==> config.mk <==
export PLATFORM = asap7
export DESIGN_NAME = cache_refill_ctrl
export DESIGN_NICKNAME = d
export VERILOG_FILES = /design/src/rtl/cache_pkg.sv /design/src/rtl/refill_victim_sel.sv /design/src/rtl/cache_refill_ctrl.sv
export SDC_FILE = /design/constraint.sdc
export NUM_CORES = 1
export LEC_CHECK = 0
export ABC_AREA = 0
export ABC_CLOCK_PERIOD_IN_PS = 1120
export BUFFER_PORTS_ARGS = -buffer_cell BUFx2_ASAP7_75t_R
export CAP_MARGIN = 20
export CORE_UTILIZATION = 50
export CORNER = WC
export CTS_CLUSTER_SIZE = 25
export DETAILED_ROUTE_END_ITERATION = 7
export GPL_TIMING_DRIVEN = 0
export HOLD_SLACK_MARGIN = 2.0
export PLACE_DENSITY = 0.84
export SLEW_MARGIN = 25
export SYNTH_ARGS = -nofsm -noshare
export SYNTH_HDL_FRONTEND = slang
export SYNTH_SLANG_ARGS = --single-unit
export TNS_END_PERCENT = 30
==> constraint.sdc <==
# times in ps, capacitances in fF
create_clock -name clk -period 1120 [get_ports clk]
set_clock_uncertainty 15 [all_clocks]
set_input_delay 56 -clock clk [delete_from_list [all_inputs] [get_ports clk]]
set_output_delay 56 -clock clk [all_outputs]
set_load 2 [all_outputs]
==> src/rtl/cache_pkg.sv <==
// Shared constants, address field positions, FSM encoding and way-index helpers
// for the cache refill controller and its victim selector.
package cache_pkg;

  localparam int WAYS      = 8;
  localparam int WAY_IDX_W = 3;
  localparam int TAG_W     = 25;
  localparam int BEATS     = 16;
  localparam int BEAT_W    = 32;
  localparam int BLOCK_W   = 512;
  localparam int CNT_W     = 4;
  localparam int PLRU_W    = 7;

  localparam int ADDR_W    = 32;
  localparam int TAG_LSB   = 7;
  localparam int SET_BIT   = 6;
  localparam int OFF_W     = 6;

  typedef enum logic [1:0] {
    IDLE   = 2'd0,
    LOOKUP = 2'd1,
    FETCH  = 2'd2,
    FILL   = 2'd3
  } refill_state_e;

  function automatic logic [WAY_IDX_W-1:0] onehot_to_idx(input logic [WAYS-1:0] oh);
    logic [WAY_IDX_W-1:0] idx;
    idx = '0;
    for (int i = 0; i < WAYS; i++) begin
      if (oh[i]) idx = WAY_IDX_W'(i);
    end
    return idx;
  endfunction

  function automatic logic [WAYS-1:0] idx_to_onehot(input logic [WAY_IDX_W-1:0] idx);
    logic [WAYS-1:0] oh;
    oh      = '0;
    oh[idx] = 1'b1;
    return oh;
  endfunction

  // Scan downwards so the lowest-index invalid way wins.
  function automatic logic [WAYS-1:0] first_invalid(input logic [WAYS-1:0] v);
    logic [WAYS-1:0] oh;
    oh = '0;
    for (int i = WAYS - 1; i >= 0; i--) begin
      if (!v[i]) oh = idx_to_onehot(WAY_IDX_W'(i));
    end
    return oh;
  endfunction

  // Tree nodes: 0 is the root, 1..2 the middle level, 3..6 the leaf pairs.
  // A node bit of 0 steers the victim search to the lower half.
  function automatic logic [PLRU_W-1:0] plru_touch(input logic [PLRU_W-1:0] t,
                                                   input logic [WAY_IDX_W-1:0] w);
    logic [PLRU_W-1:0] r;
    logic [2:0]        n1;
    logic [2:0]        n2;
    r     = t;
    n1    = 3'd1 + {2'b00, w[2]};
    n2    = 3'd3 + {1'b0, w[2:1]};
    r[0]  = ~w[2];
    r[n1] = ~w[1];
    r[n2] = ~w[0];
    return r;
  endfunction

  function automatic logic [WAY_IDX_W-1:0] plru_victim(input logic [PLRU_W-1:0] t);
    logic       b2;
    logic       b1;
    logic       b0;
    logic [2:0] n1;
    logic [2:0] n2;
    b2 = t[0];
    n1 = 3'd1 + {2'b00, b2};
    b1 = t[n1];
    n2 = 3'd3 + {1'b0, b2, b1};
    b0 = t[n2];
    return {b2, b1, b0};
  endfunction

endpackage

==> src/rtl/refill_victim_sel.sv <==
// Per-set replacement state and one-hot victim choice for the refill controller.
// REFILL_PLRU_EN selects a 7-bit tree pseudo-LRU per set; otherwise a 3-bit round-robin pointer.
module refill_victim_sel
  import cache_pkg::*;
(
  input  logic            clk,
  input  logic            rst_n,
  input  logic            set_sel,
  input  logic [WAYS-1:0] valid_in,
  input  logic            hit_en,
  input  logic [WAYS-1:0] hit_way,
  input  logic            alloc_en,
  input  logic            fill_en,
  input  logic [WAYS-1:0] fill_way,
  output logic [WAYS-1:0] victim
);

  logic [WAY_IDX_W-1:0] repl_idx;

`ifdef REFILL_PLRU_EN
  logic [1:0][PLRU_W-1:0] tree_q;
  logic [1:0][PLRU_W-1:0] tree_d;
  logic                   unused_alloc;

  assign unused_alloc = alloc_en;

  always_comb begin
    tree_d = tree_q;
    if (hit_en) begin
      tree_d[set_sel] = plru_touch(tree_q[set_sel], onehot_to_idx(hit_way));
    end else if (fill_en) begin
      tree_d[set_sel] = plru_touch(tree_q[set_sel], onehot_to_idx(fill_way));
    end
  end

  always_ff @(posedge clk or negedge rst_n) begin
    if (!rst_n) begin
      tree_q <= '0;
    end else begin
      tree_q <= tree_d;
    end
  end

  assign repl_idx = plru_victim(tree_q[set_sel]);
`else
  logic [1:0][WAY_IDX_W-1:0] rr_q;
  logic [1:0][WAY_IDX_W-1:0] rr_d;
  logic                      unused_upd;

  assign unused_upd = ^{hit_en, hit_way, fill_en, fill_way};

  // The pointer only advances when it actually supplied the victim.
  always_comb begin
    rr_d = rr_q;
    if (alloc_en && (&valid_in)) begin
      rr_d[set_sel] = rr_q[set_sel] + 3'd1;
    end
  end

  always_ff @(posedge clk or negedge rst_n) begin
    if (!rst_n) begin
      rr_q <= '0;
    end else begin
      rr_q <= rr_d;
    end
  end

  assign repl_idx = rr_q[set_sel];
`endif

  assign victim = (&valid_in) ? idx_to_onehot(repl_idx) : first_invalid(valid_in);

endmodule

==> src/rtl/cache_refill_ctrl.sv <==
// Miss handler ahead of the 2-set, 8-way data array: fetches a 64-byte block as 16 beats,
// writes it into a victim line and stalls the CPU until the retried lookup hits (REFILL_PLRU_EN: PLRU victims).
module cache_refill_ctrl
  import cache_pkg::*;
(
  input  logic               clk,
  input  logic               reset,
  input  logic               cpuReq,
  input  logic [ADDR_W-1:0]  cpuAddr,
  input  logic               cacheHit,
  input  logic [WAYS-1:0]    hitWay,
  input  logic [WAYS-1:0]    validIn,
  output logic               memReq,
  output logic [ADDR_W-1:0]  memAddr,
  input  logic               memReady,
  input  logic [BEAT_W-1:0]  memData,
  output logic [BLOCK_W-1:0] blockData,
  output logic [TAG_W-1:0]   tag,
  output logic               valid,
  output logic [WAYS-1:0]    lineSelect,
  output logic               setSelect,
  output logic               blkWrite,
  output logic               stall
);

  // Handshakes: cpuReq/cpuAddr are held by the CPU until stall is low in LOOKUP;
  // memData is consumed only in a FETCH cycle where memReady is high, one beat per cycle.

  refill_state_e        state_q, state_d;
  logic [TAG_W-1:0]     tag_q, tag_d;
  logic                 set_q, set_d;
  logic [CNT_W-1:0]     cnt_q, cnt_d;
  logic [BLOCK_W-1:0]   block_q, block_d;
  logic [WAYS-1:0]      victim_q, victim_d;
  logic                 mem_req_q, mem_req_d;
  logic                 blk_write_q, blk_write_d;
  logic                 valid_q, valid_d;
  logic [WAYS-1:0]      line_sel_q, line_sel_d;

  logic                 hit_upd;
  logic                 alloc_en;
  logic                 fill_upd;
  logic [WAYS-1:0]      victim;
  logic                 unused_offset;

  assign unused_offset = ^cpuAddr[OFF_W-1:0];

  refill_victim_sel u_victim_sel (
    .clk      (clk),
    .rst_n    (reset),
    .set_sel  (set_q),
    .valid_in (validIn),
    .hit_en   (hit_upd),
    .hit_way  (hitWay),
    .alloc_en (alloc_en),
    .fill_en  (fill_upd),
    .fill_way (victim_q),
    .victim   (victim)
  );

  always_comb begin
    state_d     = state_q;
    tag_d       = tag_q;
    set_d       = set_q;
    cnt_d       = cnt_q;
    block_d     = block_q;
    victim_d    = victim_q;
    mem_req_d   = mem_req_q;
    blk_write_d = 1'b0;
    valid_d     = 1'b0;
    line_sel_d  = '0;
    hit_upd     = 1'b0;
    alloc_en    = 1'b0;
    fill_upd    = 1'b0;

    case (state_q)
      IDLE: begin
        if (cpuReq) begin
          tag_d   = cpuAddr[ADDR_W-1:TAG_LSB];
          set_d   = cpuAddr[SET_BIT];
          state_d = LOOKUP;
        end
      end
      LOOKUP: begin
        if (cacheHit) begin
          hit_upd = 1'b1;
          state_d = IDLE;
        end else begin
          alloc_en  = 1'b1;
          victim_d  = victim;
          cnt_d     = '0;
          mem_req_d = 1'b1;
          state_d   = FETCH;
        end
      end
      FETCH: begin
        if (memReady) begin
          block_d[{cnt_q, 5'd0} +: BEAT_W] = memData;
          cnt_d = cnt_q + 4'd1;
          // Last beat: the fill strobes are registered so they appear exactly during FILL.
          if (cnt_q == CNT_W'(BEATS - 1)) begin
            cnt_d       = '0;
            mem_req_d   = 1'b0;
            blk_write_d = 1'b1;
            valid_d     = 1'b1;
            line_sel_d  = victim_q;
            state_d     = FILL;
          end
        end
      end
      FILL: begin
        fill_upd = 1'b1;
        state_d  = LOOKUP;
      end
      default: begin
        state_d = IDLE;
      end
    endcase
  end

  always_ff @(posedge clk or negedge reset) begin
    if (!reset) begin
      state_q     <= IDLE;
      tag_q       <= '0;
      set_q       <= 1'b0;
      cnt_q       <= '0;
      block_q     <= '0;
      victim_q    <= '0;
      mem_req_q   <= 1'b0;
      blk_write_q <= 1'b0;
      valid_q     <= 1'b0;
      line_sel_q  <= '0;
    end else begin
      state_q     <= state_d;
      tag_q       <= tag_d;
      set_q       <= set_d;
      cnt_q       <= cnt_d;
      block_q     <= block_d;
      victim_q    <= victim_d;
      mem_req_q   <= mem_req_d;
      blk_write_q <= blk_write_d;
      valid_q     <= valid_d;
      line_sel_q  <= line_sel_d;
    end
  end

  assign memReq     = mem_req_q;
  assign memAddr    = {tag_q, set_q, {OFF_W{1'b0}}};
  assign blockData  = block_q;
  assign tag        = tag_q;
  assign setSelect  = set_q;
  assign valid      = valid_q;
  assign lineSelect = line_sel_q;
  assign blkWrite   = blk_write_q;

  assign stall = (state_q == FETCH) || (state_q == FILL) ||
                 ((state_q == LOOKUP) && !cacheHit);

endmodule

Yosys cells after proc, flatten, opt, wreduce, memory -nomap -nowiden
Index checks and enable logic that the tools add are counted.
Storage, ports and cells
  register bits: 568
  logic and storage cells: 83
  bits of input ports: 85
Operators by class
  $add $sub $neg: 3
  equality and inequality tests: 8
  muxes and demuxes: 38
  shift-type cells: 2
  bitwise logic cells: 1
  magnitude comparators: 4
  reduce and logical (&&, ||, !) cells: 16
Operators with widths (count)
  $bwmux W512: 1
  $shift A32 B11 Y512 const A: 1
  $shiftx A32 B11 Y512: 1
  $mux W8: 12
  $mux W4: 3
  $neg A9 Y11: 1
  $mux W1: 9
  $mux W3: 3
  $mux W2: 4
  $ne A2 B2 Y1 const B: 4
  $pmux W2 S4: 1
  $pmux W4 S2: 1
  $reduce_and A8 Y1: 1
  $bwmux W6: 1
  $reduce_and A2 Y1: 3
  $reduce_and A3 Y1: 2
  $add A4 B1 Y4 const B: 1
  $eq A2 B2 Y1 const B: 2
  $eq A4 B4 Y1 const B: 1
  $logic_and A1 B1 Y1: 4
  $lt A3 B4 Y1 const B: 1
  $reduce_and A4 Y1: 1
  $add A3 B1 Y3 const B: 1
  $demux W1 S3: 1
  other kinds (11): 12

Longest topological paths before layout
Gate-level depths: netlist of the first run.
  word-level depth: 9
  depth in mapped cells: 8

Hierarchy
Synthesis of the first run repeated with hierarchy kept, for this count alone.
Unflattened totals
  cell total of the unflattened synthesis: 2592
  area, all modules: 370.347 um^2
By module, submodules not included
  cache_refill_ctrl: area each 362.940 um^2, seq. area each 213.043 um^2, instances 1, cells an instance 2535
  refill_victim_sel: area each 7.407 um^2, seq. area each 2.274 um^2, instances 1, cells an instance 57

Least setup slack after synthesis of the first run
Ideal clock, no wire load.
  path type: register to register
  start: register cnt_q[0]
  end: register block_q[40], in the netlist blockData[40]
  arrival: 400.3 ps
  path buffers: 3
  setup time: 38.5 ps
  setup slack: 666.2 ps
  clock period less this slack: 453.8 ps
  stages on the path, launching flop included: 7
  cells stage by stage: DFFASRHQNx1 BUFx3 OR5x1 BUFx6f BUFx3 OR4x1 OAI21x1
Between the ends
  cells in the longest elaborated chain, start to end: 3
Ends and longest elaborated chain
  start: declaration: RTL line cache_refill_ctrl.sv:32  | logic [CNT_W-1:0] cnt_q, cnt_d;
  start signal: assignment: RTL line cache_refill_ctrl.sv:137  | cnt_q <= cnt_d;
  $neg A9 Y11 (*): RTL line cache_refill_ctrl.sv:98  | block_d[{cnt_q, 5'd0} +: BEAT_W] = memData;
  $shiftx A32 B11 Y512 or $shift A32 B11 Y512 (tied branches): RTL line cache_refill_ctrl.sv:98
  $bwmux W512 (*): RTL line cache_refill_ctrl.sv:98
  end signal: assignment: RTL line cache_refill_ctrl.sv:138  | block_q <= block_d;
  end: declaration: RTL line cache_refill_ctrl.sv:33  | logic [BLOCK_W-1:0] block_q, block_d;
Every way passes the cells marked *; elsewhere a longest branch is shown, timed or not.
A chain may end at the register's enable or synchronous reset.

Final worst setup path of the first run
  start: register state_q[0]
  end: output port stall
Between the ends
  cells in the longest elaborated chain, start to end: 3
Ends and longest elaborated chain
  start: declaration: RTL line cache_refill_ctrl.sv:29  | refill_state_e state_q, state_d;
  start signal: assignment: RTL line cache_refill_ctrl.sv:134  | state_q <= state_d;
  $eq A2 B2 Y1, or another cell as far along: RTL line cache_refill_ctrl.sv:156  | assign stall = (state_q == FETCH) || (state_q == FILL) ||
  $logic_or A1 B1 Y1 or $logic_and A1 B1 Y1 (tied branches): RTL line cache_refill_ctrl.sv:156, cache_refill_ctrl.sv:157
  $logic_or A1 B1 Y1 (*): RTL line cache_refill_ctrl.sv:156
  end: declaration: RTL line cache_refill_ctrl.sv:23  | output logic stall
Marked as above.

==> results.yml, run 1 <==
drt:
  wl_m2_mm: 3.436
  num_vias: 31428
  detailroute.wirelength.m4_mm: 2.528
  drtPass1Iterations: 6
  routed_via_density: 7.236
  detail_route.drc_violations: 0
  ant_nets: 0
  m3WireLength_mm: 5.972
  totalWireLength_mm: 12.54
  dr.first_iter.drc_count: 775
  routedWlPerCell_um: 2.887
grt:
  grt_max_degree: 59
  first_global_vias: 27466
  grt-ovfl-total: 0
  grt_first_pass_wirelength_mm: 17.66
  track_usage_pct: 17.03
cells_and_area:
  finalNetCount: 4153
  drive_gt1_share_pct: 31.87
  mostFrequentLayoutCells: "BUFx2_ASAP7_75t_R, INVx1_ASAP7_75t_R, DFFASRHQNx1_ASAP7_75t_R, TIEHIx1_ASAP7_75t_R, AO21x1_ASAP7_75t_R"
  final_cell_count_no_fill: 4343
  most_common_cell_after_layout_fill_and_taps_aside: "BUFx2_ASAP7_75t_R"
  diodes: 0
  syn_to_final_growth_pct: 30.12
die:
  die_width_um: 29.24
  placement_rows: 100
  boundaryPins: 667
  start_util_pct: 50.59
  die_area_um2: 855.0
  die_y_um: 29.24
  core_area_um2: 733.4
setup_path:
  critPathRequiredTime_ps: 1049
  worst_ep_arrival_time_ps: 462
  critical_path.max_fanout: 10
  startpoint_type: "flip-flop"
  path_class: "flip-flop to primary output"
  critical_path.endpoint_type: "primary output"
yosys:
  ys_seq_elements: 568
  yosys.cell_types.count: 33
  seq_area_frac_synth_pct: 58.03
  netlist_area_um2: 371.0
  syn-instance-count: 2607
  ys_warn_count: 1
  syn-mean-instance-area_um2: 0.1423
sta:
  timing.final.setup_violations: 0
  postLayoutSetupSlackWorst_ps: 586.9
  max_slew_margin_pct: 42.39
  setup_repair_after_global_routing_missed_its_margin: "false"
  maxSlewViolCount: 0
  number_of_hold_violations_in_the_final_report: 0
  layout_worst_path_cycle_share_pct: 47.60
  timing.final.crit_period_ps: 533.1
  max_freq_mhz: 1876
  actual_transition_at_the_worst_max_transition_pin_ps: 184.4
  whs_ps: 6.869
  finalSetupTns_ps: 0
clock_network:
  htree_num_levels: 1
  clkSlewWorstSetupHoldPaths_ps: 26
  numClockSinks: 568
  cts_tree: "built"
  root_buffer: "BUFx8_ASAP7_75t_R"
  cts-buffers-inserted: 31
  post_cts.resized_instances: 0
  cts_max_path_buffers: 3
  insertion_delay_of_the_later_clocked_pin_in_the_worst_skew_pair_ps: 154
power:
  power_mw: 1.071
  vdd_drop_max_mv: 1.901
  p_per_area_nw_per_um2: 2219
  total_leakage_power_nw: 5621
place:
  io_buffers: 633
  place_inst: 4075
  place_ws_ps: 601.4
  place_congestion: 0.6306
  post-dp-hpwl_mm: 8.978
hold_path:
  hp-class: "input pin to flip-flop"
run_status:
  run_status: "complete, no violations"
job:
  count_of_maximum_capacitance_violations: 0
==> cells by family after synthesis <==
kind of cell / count (synthesis) / share of synthesized area, %
buf+inv: 821 / 11.74
flops: 568 / 58.03
xor+xnor: 6 / 0.2594
other cells: 2 / 0.02358
simple gates: 621 / 15.31
compound gates: 589 / 14.63
==> cells in the mapped netlist, drive strengths merged <==
cell type / n / share of area (%)
OR2: 4 / 0.094
NOR2: 188 / 4.4
TIEHI: 1 / 0.012
AND3: 149 / 3.5
NAND2: 43 / 1.0
AND2: 69 / 1.6
BUF: 225 / 4.7
AOI21: 6 / 0.19
DFFASRHQN: 568 / 58
AND4: 82 / 2.3
TIELO: 1 / 0.012
AND5: 10 / 0.31
OR5: 8 / 0.25
XNOR2: 6 / 0.26
AO31: 2 / 0.13
AO21: 465 / 11
OAI22: 2 / 0.079
OR4: 30 / 0.83
INV: 596 / 7.0
OA21: 80 / 2.2
NOR3: 1 / 0.043
OAI21: 33 / 1.0
OR3: 36 / 0.85
NAND3: 1 / 0.043
OA211: 1 / 0.031
==> metrics by stage <==
| step | cell area [um2] | utilization, % |
|---|---|---|
| 2_1_floorplan | 396.0 | - |
| 3_3_place_gp | 449.5 | 61.29 |
| 3_5_place_dp | 454.4 | 61.96 |
| 4_1_cts | 482.2 | 65.75 |
| 5_1_grt | 482.8 | 65.83 |
| 6_report | 482.8 | 65.83 |
==> metal layers <==
| metal | up-vias | part of all wire, % | GRT usage (%) |
|---|---|---|---|
| M1 | 10427 | - | - |
| M2 | 16682 | 27 | 36.89 |
| M3 | 3727 | 48 | 34.37 |
| M4 | 576 | 20 | 8.404 |
| M5 | 12 | 4.7 | 4.487 |
| M6 | 4 | 0.088 | 0.01433 |
| M7 | - | 0.040 | 0.03896 |
==> flip-flops by register name (all words and copies together), names as in the netlist, 2 cells and up <==
name and count:
lineSelect 8, victim_q 8, state_q 2, blockData 512, tag 25, cnt_q 4, u_victim_sel.rr_q 6
==> critical path, stage by stage (launching register included) <==
cell,delay [ps]
DFFASRHQNx1_ASAP7_75t_R,93
BUFx6f_ASAP7_75t_R,42
NOR2x1_ASAP7_75t_R,29
BUFx2_ASAP7_75t_R,64
OR2x2_ASAP7_75t_R,44
BUFx2_ASAP7_75t_R,35
==> path summary, 6_finish.rpt <==
check	startpoint	endpoint	slack, ps	cells after the start
max	state_q[0]$_DFFE_PN0P_	stall	587	5
min	memData[25]	blockData[313]$_DFFE_PN0P_	7	5
max reg2reg	cnt_q[2]$_DFFE_PN0P_	blockData[54]$_DFFE_PN0P_	592	7
min reg2reg	victim_q[1]$_DFFE_PN0P_	lineSelect[1]$_DFF_PN0_	63	1
max in group asynchronous	reset	tag[23]$_DFFE_PN0P_	707	12
min in group asynchronous	reset	blockData[330]$_DFFE_PN0P_	23	7
==> what timing repair did <==
action	CTS	global route
endpoints found under the setup margin	0	0
setup buffers	0	0
hold buffers	207	2
endpoints found under the hold margin	443	3
==> final cells by class <==
cell class	count	area, um2
fillers	3455	250.6
well taps	251	7.319
tie cells	574	25.11
clock buffers	43	11.18
plain buffers	225	17.47
inverters	596	26.10
multi-input cells	1216	112.0
flip-flops and latches	568	215.3
repair buffers	856	66.67
clock inverters	14	1.545
==> where the power goes <==
group | internal [mW] | leakage (nW) | switching, mW
Clock | 0.170 | 261 | 0.168
Combinational | 0.139 | 4240 | 0.197
Sequential | 0.364 | 1120 | 0.0263
(Power assumes the default switching activity.)
==> run 2: changes to the inputs <==
Settings changed: ABC_CLOCK_PERIOD_IN_PS 1120 to 470, PLACE_DENSITY 0.84 to 0.87.
Clock period 1120 ps to 470 ps, I/O delays scaled along.
==> results.yml, run 2 (synthesis gave the netlist of run 1 again) <==
power:
  p_per_area_nw_per_um2: 5174
  power_frac_seq_pct: 36.7
  pwr-share-clk_pct: 31.6
  power.switching_fraction_pct: 36.66
  vdd_drop_max_mv: 4.962
  combinationalPowerShare_pct: 31.7
  power.internal_mw: 1.605
  power_switching_mw: 0.9321
  total_leakage_power_nw: 5849
cells_and_area:
  most_common_cell_after_layout_fill_and_taps_aside: "BUFx2_ASAP7_75t_R"
  largest_register_ff_count: 512
  register_area_um2: 215.3
  finalNetCount: 4233
  diodes: 0
  fillers: 3319
  syn_to_final_growth_pct: 32.46
  mostFrequentLayoutCells: "BUFx2_ASAP7_75t_R, INVx1_ASAP7_75t_R, DFFASRHQNx1_ASAP7_75t_R, TIEHIx1_ASAP7_75t_R, AO21x1_ASAP7_75t_R"
  utilization_pct: 67.01
  multiInputGateArea_um2: 112.5
  drive_gt1_share_pct: 33.42
grt:
  grt_max_degree: 59
  gr_peak_layer: "M2"
  gr-usage-m4_pct: 8.667
  grt_use_m3_pct: 34.54
  track_usage_pct: 17.25
  grt-ovfl-total: 0
  grt_use_m2_pct: 36.60
  grt_first_pass_wirelength_mm: 17.89
  first_global_vias: 27990
setup_path:
  critical_path.endpoint_type: "flip-flop"
  startpoint_type: "flip-flop"
  path_class: "flip-flop to flip-flop"
  slowest_stage: "DFFASRHQNx1_ASAP7_75t_R"
  critical_path.n_buffers_inverters: 4
  cp_num_cells: 7
  crit_path_cell_trace: "BUFx6f > INVx5 > OR5x1 > BUFx6f > NOR2x2 > BUFx6f > OA21x2"
  worst_path_dominant_cell_family: "buffers and inverters"
  worst-r2r-cell-count: 7
  biggest_cell_delay_along_the_critical_path_ps: 101
  worst_ep_arrival_time_ps: 569
  critical_path.max_fanout: 10
  critPathRequiredTime_ps: 563
  cp_common_cell: "BUFx6f_ASAP7_75t_R"
sta:
  timing.final.setup_violations: 13
  setup_repair_after_global_routing_missed_its_margin: "true"
  postLayoutSetupSlackWorst_ps: -5.415
  layout_worst_path_cycle_share_pct: 101.2
  actual_transition_at_the_worst_max_transition_pin_ps: 219.5
  timing.final.crit_period_ps: 475.4
  max_freq_mhz: 2103
  whs_ps: 10.44
  number_of_hold_violations_in_the_final_report: 0
  max_slew_margin_pct: 31.41
  maxSlewViolCount: 0
drt:
  num_vias: 32063
  routed_via_density: 7.251
  detail_route.drc_violations: 0
  ant_nets: 0
  routedWlPerCell_um: 2.900
  dr.first_iter.drc_count: 954
  totalWireLength_mm: 12.82
  drtPass1Iterations: 4
job:
  count_of_maximum_capacitance_violations: 0
clock_network:
  root_buffer: "BUFx8_ASAP7_75t_R"
  insertion_delay_of_the_later_clocked_pin_in_the_worst_skew_pair_ps: 152
  clkSlewWorstSetupHoldPaths_ps: 26
  cts_max_path_buffers: 3
  cts_tree: "built"
  cts-buffers-inserted: 30
  numClockSinks: 568
  htree_num_levels: 1
die:
  die_area_um2: 855.0
  core_area_um2: 733.4
  start_util_pct: 50.59
  die_width_um: 29.24
  placement_rows: 100
  die_y_um: 29.24
  boundaryPins: 667
place:
  post-dp-hpwl_mm: 8.959
  place_ws_ps: -47.40
  place_congestion: 0.6298
  io_buffers: 633
run_status:
  failed_checks: "negative setup slack"
  run_status: "complete, but fails checks"
hold_path:
  hp-class: "input pin to asynchronous set/reset pin"
-- run 2: final timing paths --
path,startpoint,endpoint,slack [ps]
max in group asynchronous,reset,blockData[403]$_DFFE_PN0P_,241
max reg2reg,cnt_q[1]$_DFFE_PN0P_,blockData[319]$_DFFE_PN0P_,-5
max,cnt_q[1]$_DFFE_PN0P_,blockData[319]$_DFFE_PN0P_,-5
min in group clk,memReady,cnt_q[1]$_DFFE_PN0P_,11
min reg2reg,victim_q[1]$_DFFE_PN0P_,lineSelect[1]$_DFF_PN0_,58
min,reset,blockData[424]$_DFFE_PN0P_,10
-- run 2: power groups by stage --
stage	sequential (mW)	combinational (mW)	clock (mW)
after global placement	0.953	0.713	0
after CTS	0.929	0.777	0.797
after global routing	0.936	0.834	0.828
after detailed placement	0.946	0.732	0
after floorplan	0.936	0.466	0
final	0.933	0.806	0.804
-- run 2: stage by stage --
step                      instance area, um2  power (mW)  setup TNS [ps]  instances
after floorplan                        396.0       1.403               0       3179
after global placement                 449.5       1.666         -773336       4063
after detailed placement               454.2       1.678           -5514       4074
after CTS                              488.9       2.503          -17.67       4414
after global routing                   491.4       2.598          -326.1       4422
final                                  491.4       2.543          -35.70       4422
-- run 2: final cells by class --
| type | instances | share of cell area, % |
|---|---|---|
| multi-input combinational | 1216 | 22.89 |
| buffer | 225 | 4.091 |
| clock buffer | 44 | 2.332 |
| sequential | 568 | 43.81 |
| tap | 251 | 1.489 |
| clock inverter | 11 | 0.1958 |
| tie | 574 | 5.109 |
| inverter | 596 | 5.331 |
| timing repair buffer | 937 | 14.75 |
-- run 2: metal layers --
layer	wire length, um	part of all wire [%]
M2	3471	27
M6	11	0.086
M4	2574	20
M7	17	0.13
M3	6051	47
M5	694	5.4
-- run 2: what timing repair did --
item                                    CTS  global route
gates cloned                              1             2
hold endpoints to repair                789             1
endpoints found under the setup margin  398           341
pin swaps                                 3            18
setup buffers                            10             5
hold buffers                            274             1
-- run 2: worst register-to-register path: stages, from the launching register on --
cell	delay, ps
DFFASRHQNx1_ASAP7_75t_R	101
BUFx6f_ASAP7_75t_R	41
INVx5_ASAP7_75t_R	12
OR5x1_ASAP7_75t_R	92
BUFx6f_ASAP7_75t_R	48
NOR2x2_ASAP7_75t_R	39
BUFx6f_ASAP7_75t_R	48
OA21x2_ASAP7_75t_R	39
==> run 3: changes to the inputs <==
==> constraint.sdc (replaced) <==
# times in ps, capacitances in fF
create_clock -name clk -period 470 [get_ports clk]
set_clock_uncertainty 15 [all_clocks]
set_input_delay 117.5 -clock clk [delete_from_list [all_inputs] [get_ports clk]]
set_output_delay 117.5 -clock clk [all_outputs]
set_load 1 [all_outputs]
==> results.yml, run 3 (synthesis gave the netlist of run 1 again) <==
clock_network:
  insertion_delay_of_the_later_clocked_pin_in_the_worst_skew_pair_ps: 149
  root_buffer: "BUFx8_ASAP7_75t_R"
  cts-buffers-inserted: 30
  cts_max_path_buffers: 3
  clkSlewWorstSetupHoldPaths_ps: 36
  htree_num_levels: 1
  cts_tree: "built"
  numClockSinks: 568
cells_and_area:
  finalNetCount: 4020
  diodes: 0
  utilization_pct: 65.43
  fillers: 3448
  mostFrequentLayoutCells: "BUFx2_ASAP7_75t_R, INVx1_ASAP7_75t_R, DFFASRHQNx1_ASAP7_75t_R, TIEHIx1_ASAP7_75t_R, AO21x1_ASAP7_75t_R"
  largest_register_ff_count: 512
  most_common_cell_after_layout_fill_and_taps_aside: "BUFx2_ASAP7_75t_R"
  syn_to_final_growth_pct: 29.33
  final_cell_count_no_fill: 4209
  drive_gt1_share_pct: 30.09
drt:
  num_vias: 30579
  routedWlPerCell_um: 2.871
  drtPass1Iterations: 4
  routed_via_density: 7.265
  dr.first_iter.drc_count: 811
  totalWireLength_mm: 12.08
  detail_route.drc_violations: 0
  ant_nets: 0
grt:
  track_usage_pct: 16.24
  first_global_vias: 26519
  grt_first_pass_wirelength_mm: 16.91
  grt_max_degree: 59
  grt-ovfl-total: 0
setup_path:
  critical_path.endpoint_type: "primary output"
  startpoint_type: "flip-flop"
  critPathRequiredTime_ps: 338
  biggest_cell_delay_along_the_critical_path_ps: 101
  path_class: "flip-flop to primary output"
  worst-r2r-cell-count: 9
  slowest_stage: "DFFASRHQNx1_ASAP7_75t_R"
  critical_path.max_fanout: 9
  crit_path_cell_trace: "INVx2 > OR2x2 > BUFx6f"
  worst_ep_arrival_time_ps: 361
power:
  total_leakage_power_nw: 5784
  power.switching_fraction_pct: 34.76
  p_per_area_nw_per_um2: 5237
  power_frac_seq_pct: 37.1
  power.internal_mw: 1.634
  power_switching_mw: 0.8735
  pwr-share-clk_pct: 31.8
  combinationalPowerShare_pct: 31.1
  vdd_drop_max_mv: 5.067
sta:
  actual_transition_at_the_worst_max_transition_pin_ps: 223.9
  layout_worst_path_cycle_share_pct: 104.9
  postLayoutSetupSlackWorst_ps: -23.08
  maxSlewViolCount: 0
  setup_repair_after_global_routing_missed_its_margin: "true"
  number_of_hold_violations_in_the_final_report: 0
  whs_ps: 6.442
  timing.final.crit_period_ps: 493.1
  finalSetupTns_ps: -896.0
  max_freq_mhz: 2028
  max_slew_margin_pct: 30.04
  timing.final.setup_violations: 118
place:
  place_congestion: 0.6298
  place_inst: 4074
  post-dp-hpwl_mm: 8.959
  io_buffers: 633
die:
  die_y_um: 29.24
  die_area_um2: 855.0
  placement_rows: 100
  core_area_um2: 733.4
  boundaryPins: 667
  die_width_um: 29.24
  start_util_pct: 50.59
job:
  count_of_maximum_capacitance_violations: 0
hold_path:
  timing.hold.worst_path_depth: 3
  hp-class: "input pin to flip-flop"
run_status:
  failed_checks: "negative setup slack"
  run_status: "complete, but fails checks"
-- run 3: cell types whose count changed in the layout (fill, tap and decap cells not counted), moves of 3 or more --
cell / change
BUFx2_ASAP7_75t_R: -276
BUFx4f_ASAP7_75t_R: -6
INVx2_ASAP7_75t_R: +4
BUFx12f_ASAP7_75t_R: +3
BUFx3_ASAP7_75t_R: +26
NAND2x1_ASAP7_75t_R: -3
NAND2x2_ASAP7_75t_R: +3
INVx1_ASAP7_75t_R: -4
BUFx6f_ASAP7_75t_R: +40
-- run 3: timing repair --
action,4_1_cts,5_1_grt
setup endpoints to repair,424,491
hold buffers,40,5
setup buffers,18,16
endpoints found under the hold margin,56,5
gates cloned,3,1
gates resized for setup,187,61
pin swaps,4,6
-- run 3: power by group through the flow --
stage | Clock (mW) | Sequential, mW | Combinational (mW)
detailed placement | 0 | 0.946 | 0.681
global route | 0.828 | 0.935 | 0.813
finish | 0.800 | 0.931 | 0.782
global placement | 0 | 0.953 | 0.662
floorplan | 0 | 0.936 | 0.416
CTS | 0.797 | 0.930 | 0.751
-- run 3: metrics by stage --
step	instance area (um2)	total power, mW	setup WS [ps]
4_1_cts	476.0	2.477	-47.68
2_1_floorplan	396.0	1.353	16.19
3_5_place_dp	454.2	1.627	-47.40
6_report	479.8	2.513	-23.08
5_1_grt	479.8	2.576	-42.27
3_3_place_gp	449.5	1.615	-1492
-- run 3: worst max-delay path: cells and delay by family, from the launching register on --
family,cells,cell delay [ps]
DFF,1,101
buffers and inverters,2,65
and+or+nand+nor,1,43
-- run 3: layout make-up --
| cell class | count | area (um2) | share of cell area [%] |
|---|---|---|---|
| tap | 251 | 7.319 | 1.525 |
| inverter | 596 | 26.27 | 5.475 |
| clock inverter | 11 | 0.9623 | 0.2005 |
| timing repair buffer | 727 | 59.28 | 12.35 |
| multi-input combinational | 1216 | 112.7 | 23.49 |
| buffer | 222 | 21.39 | 4.457 |
| tie | 574 | 25.11 | 5.232 |
| sequential | 568 | 215.3 | 44.87 |
| clock buffer | 44 | 11.46 | 2.388 |
-- run 3: metal layers --
| metal | track usage (%) | wire [um] | vias to the layer above |
|---|---|---|---|
| M4 | 8.010 | 2381 | 543 |
| M2 | 35.07 | 3376 | 16245 |
| M3 | 32.57 | 5680 | 3610 |
| M6 | 0.07163 | 22 | 4 |
| M7 | 0.1234 | 10 | - |
| M1 | - | - | 10159 |
| M5 | 4.631 | 611 | 18 |
-- run 3: final timing paths --
check,from,end,slack [ps]
worst min-delay path,cpuAddr[30],tag[23]$_DFFE_PN0P_,6
max in group asynchronous,reset,blockData[406]$_DFFE_PN0P_,244
worst max register to register,state_q[0]$_DFFE_PN0P_,blockData[389]$_DFFE_PN0P_,-20
worst min register to register,victim_q[1]$_DFFE_PN0P_,lineSelect[1]$_DFF_PN0_,58
min in group asynchronous,reset,blockData[420]$_DFFE_PN0P_,12
worst max-delay path,state_q[1]$_DFFE_PN0P_,stall,-23
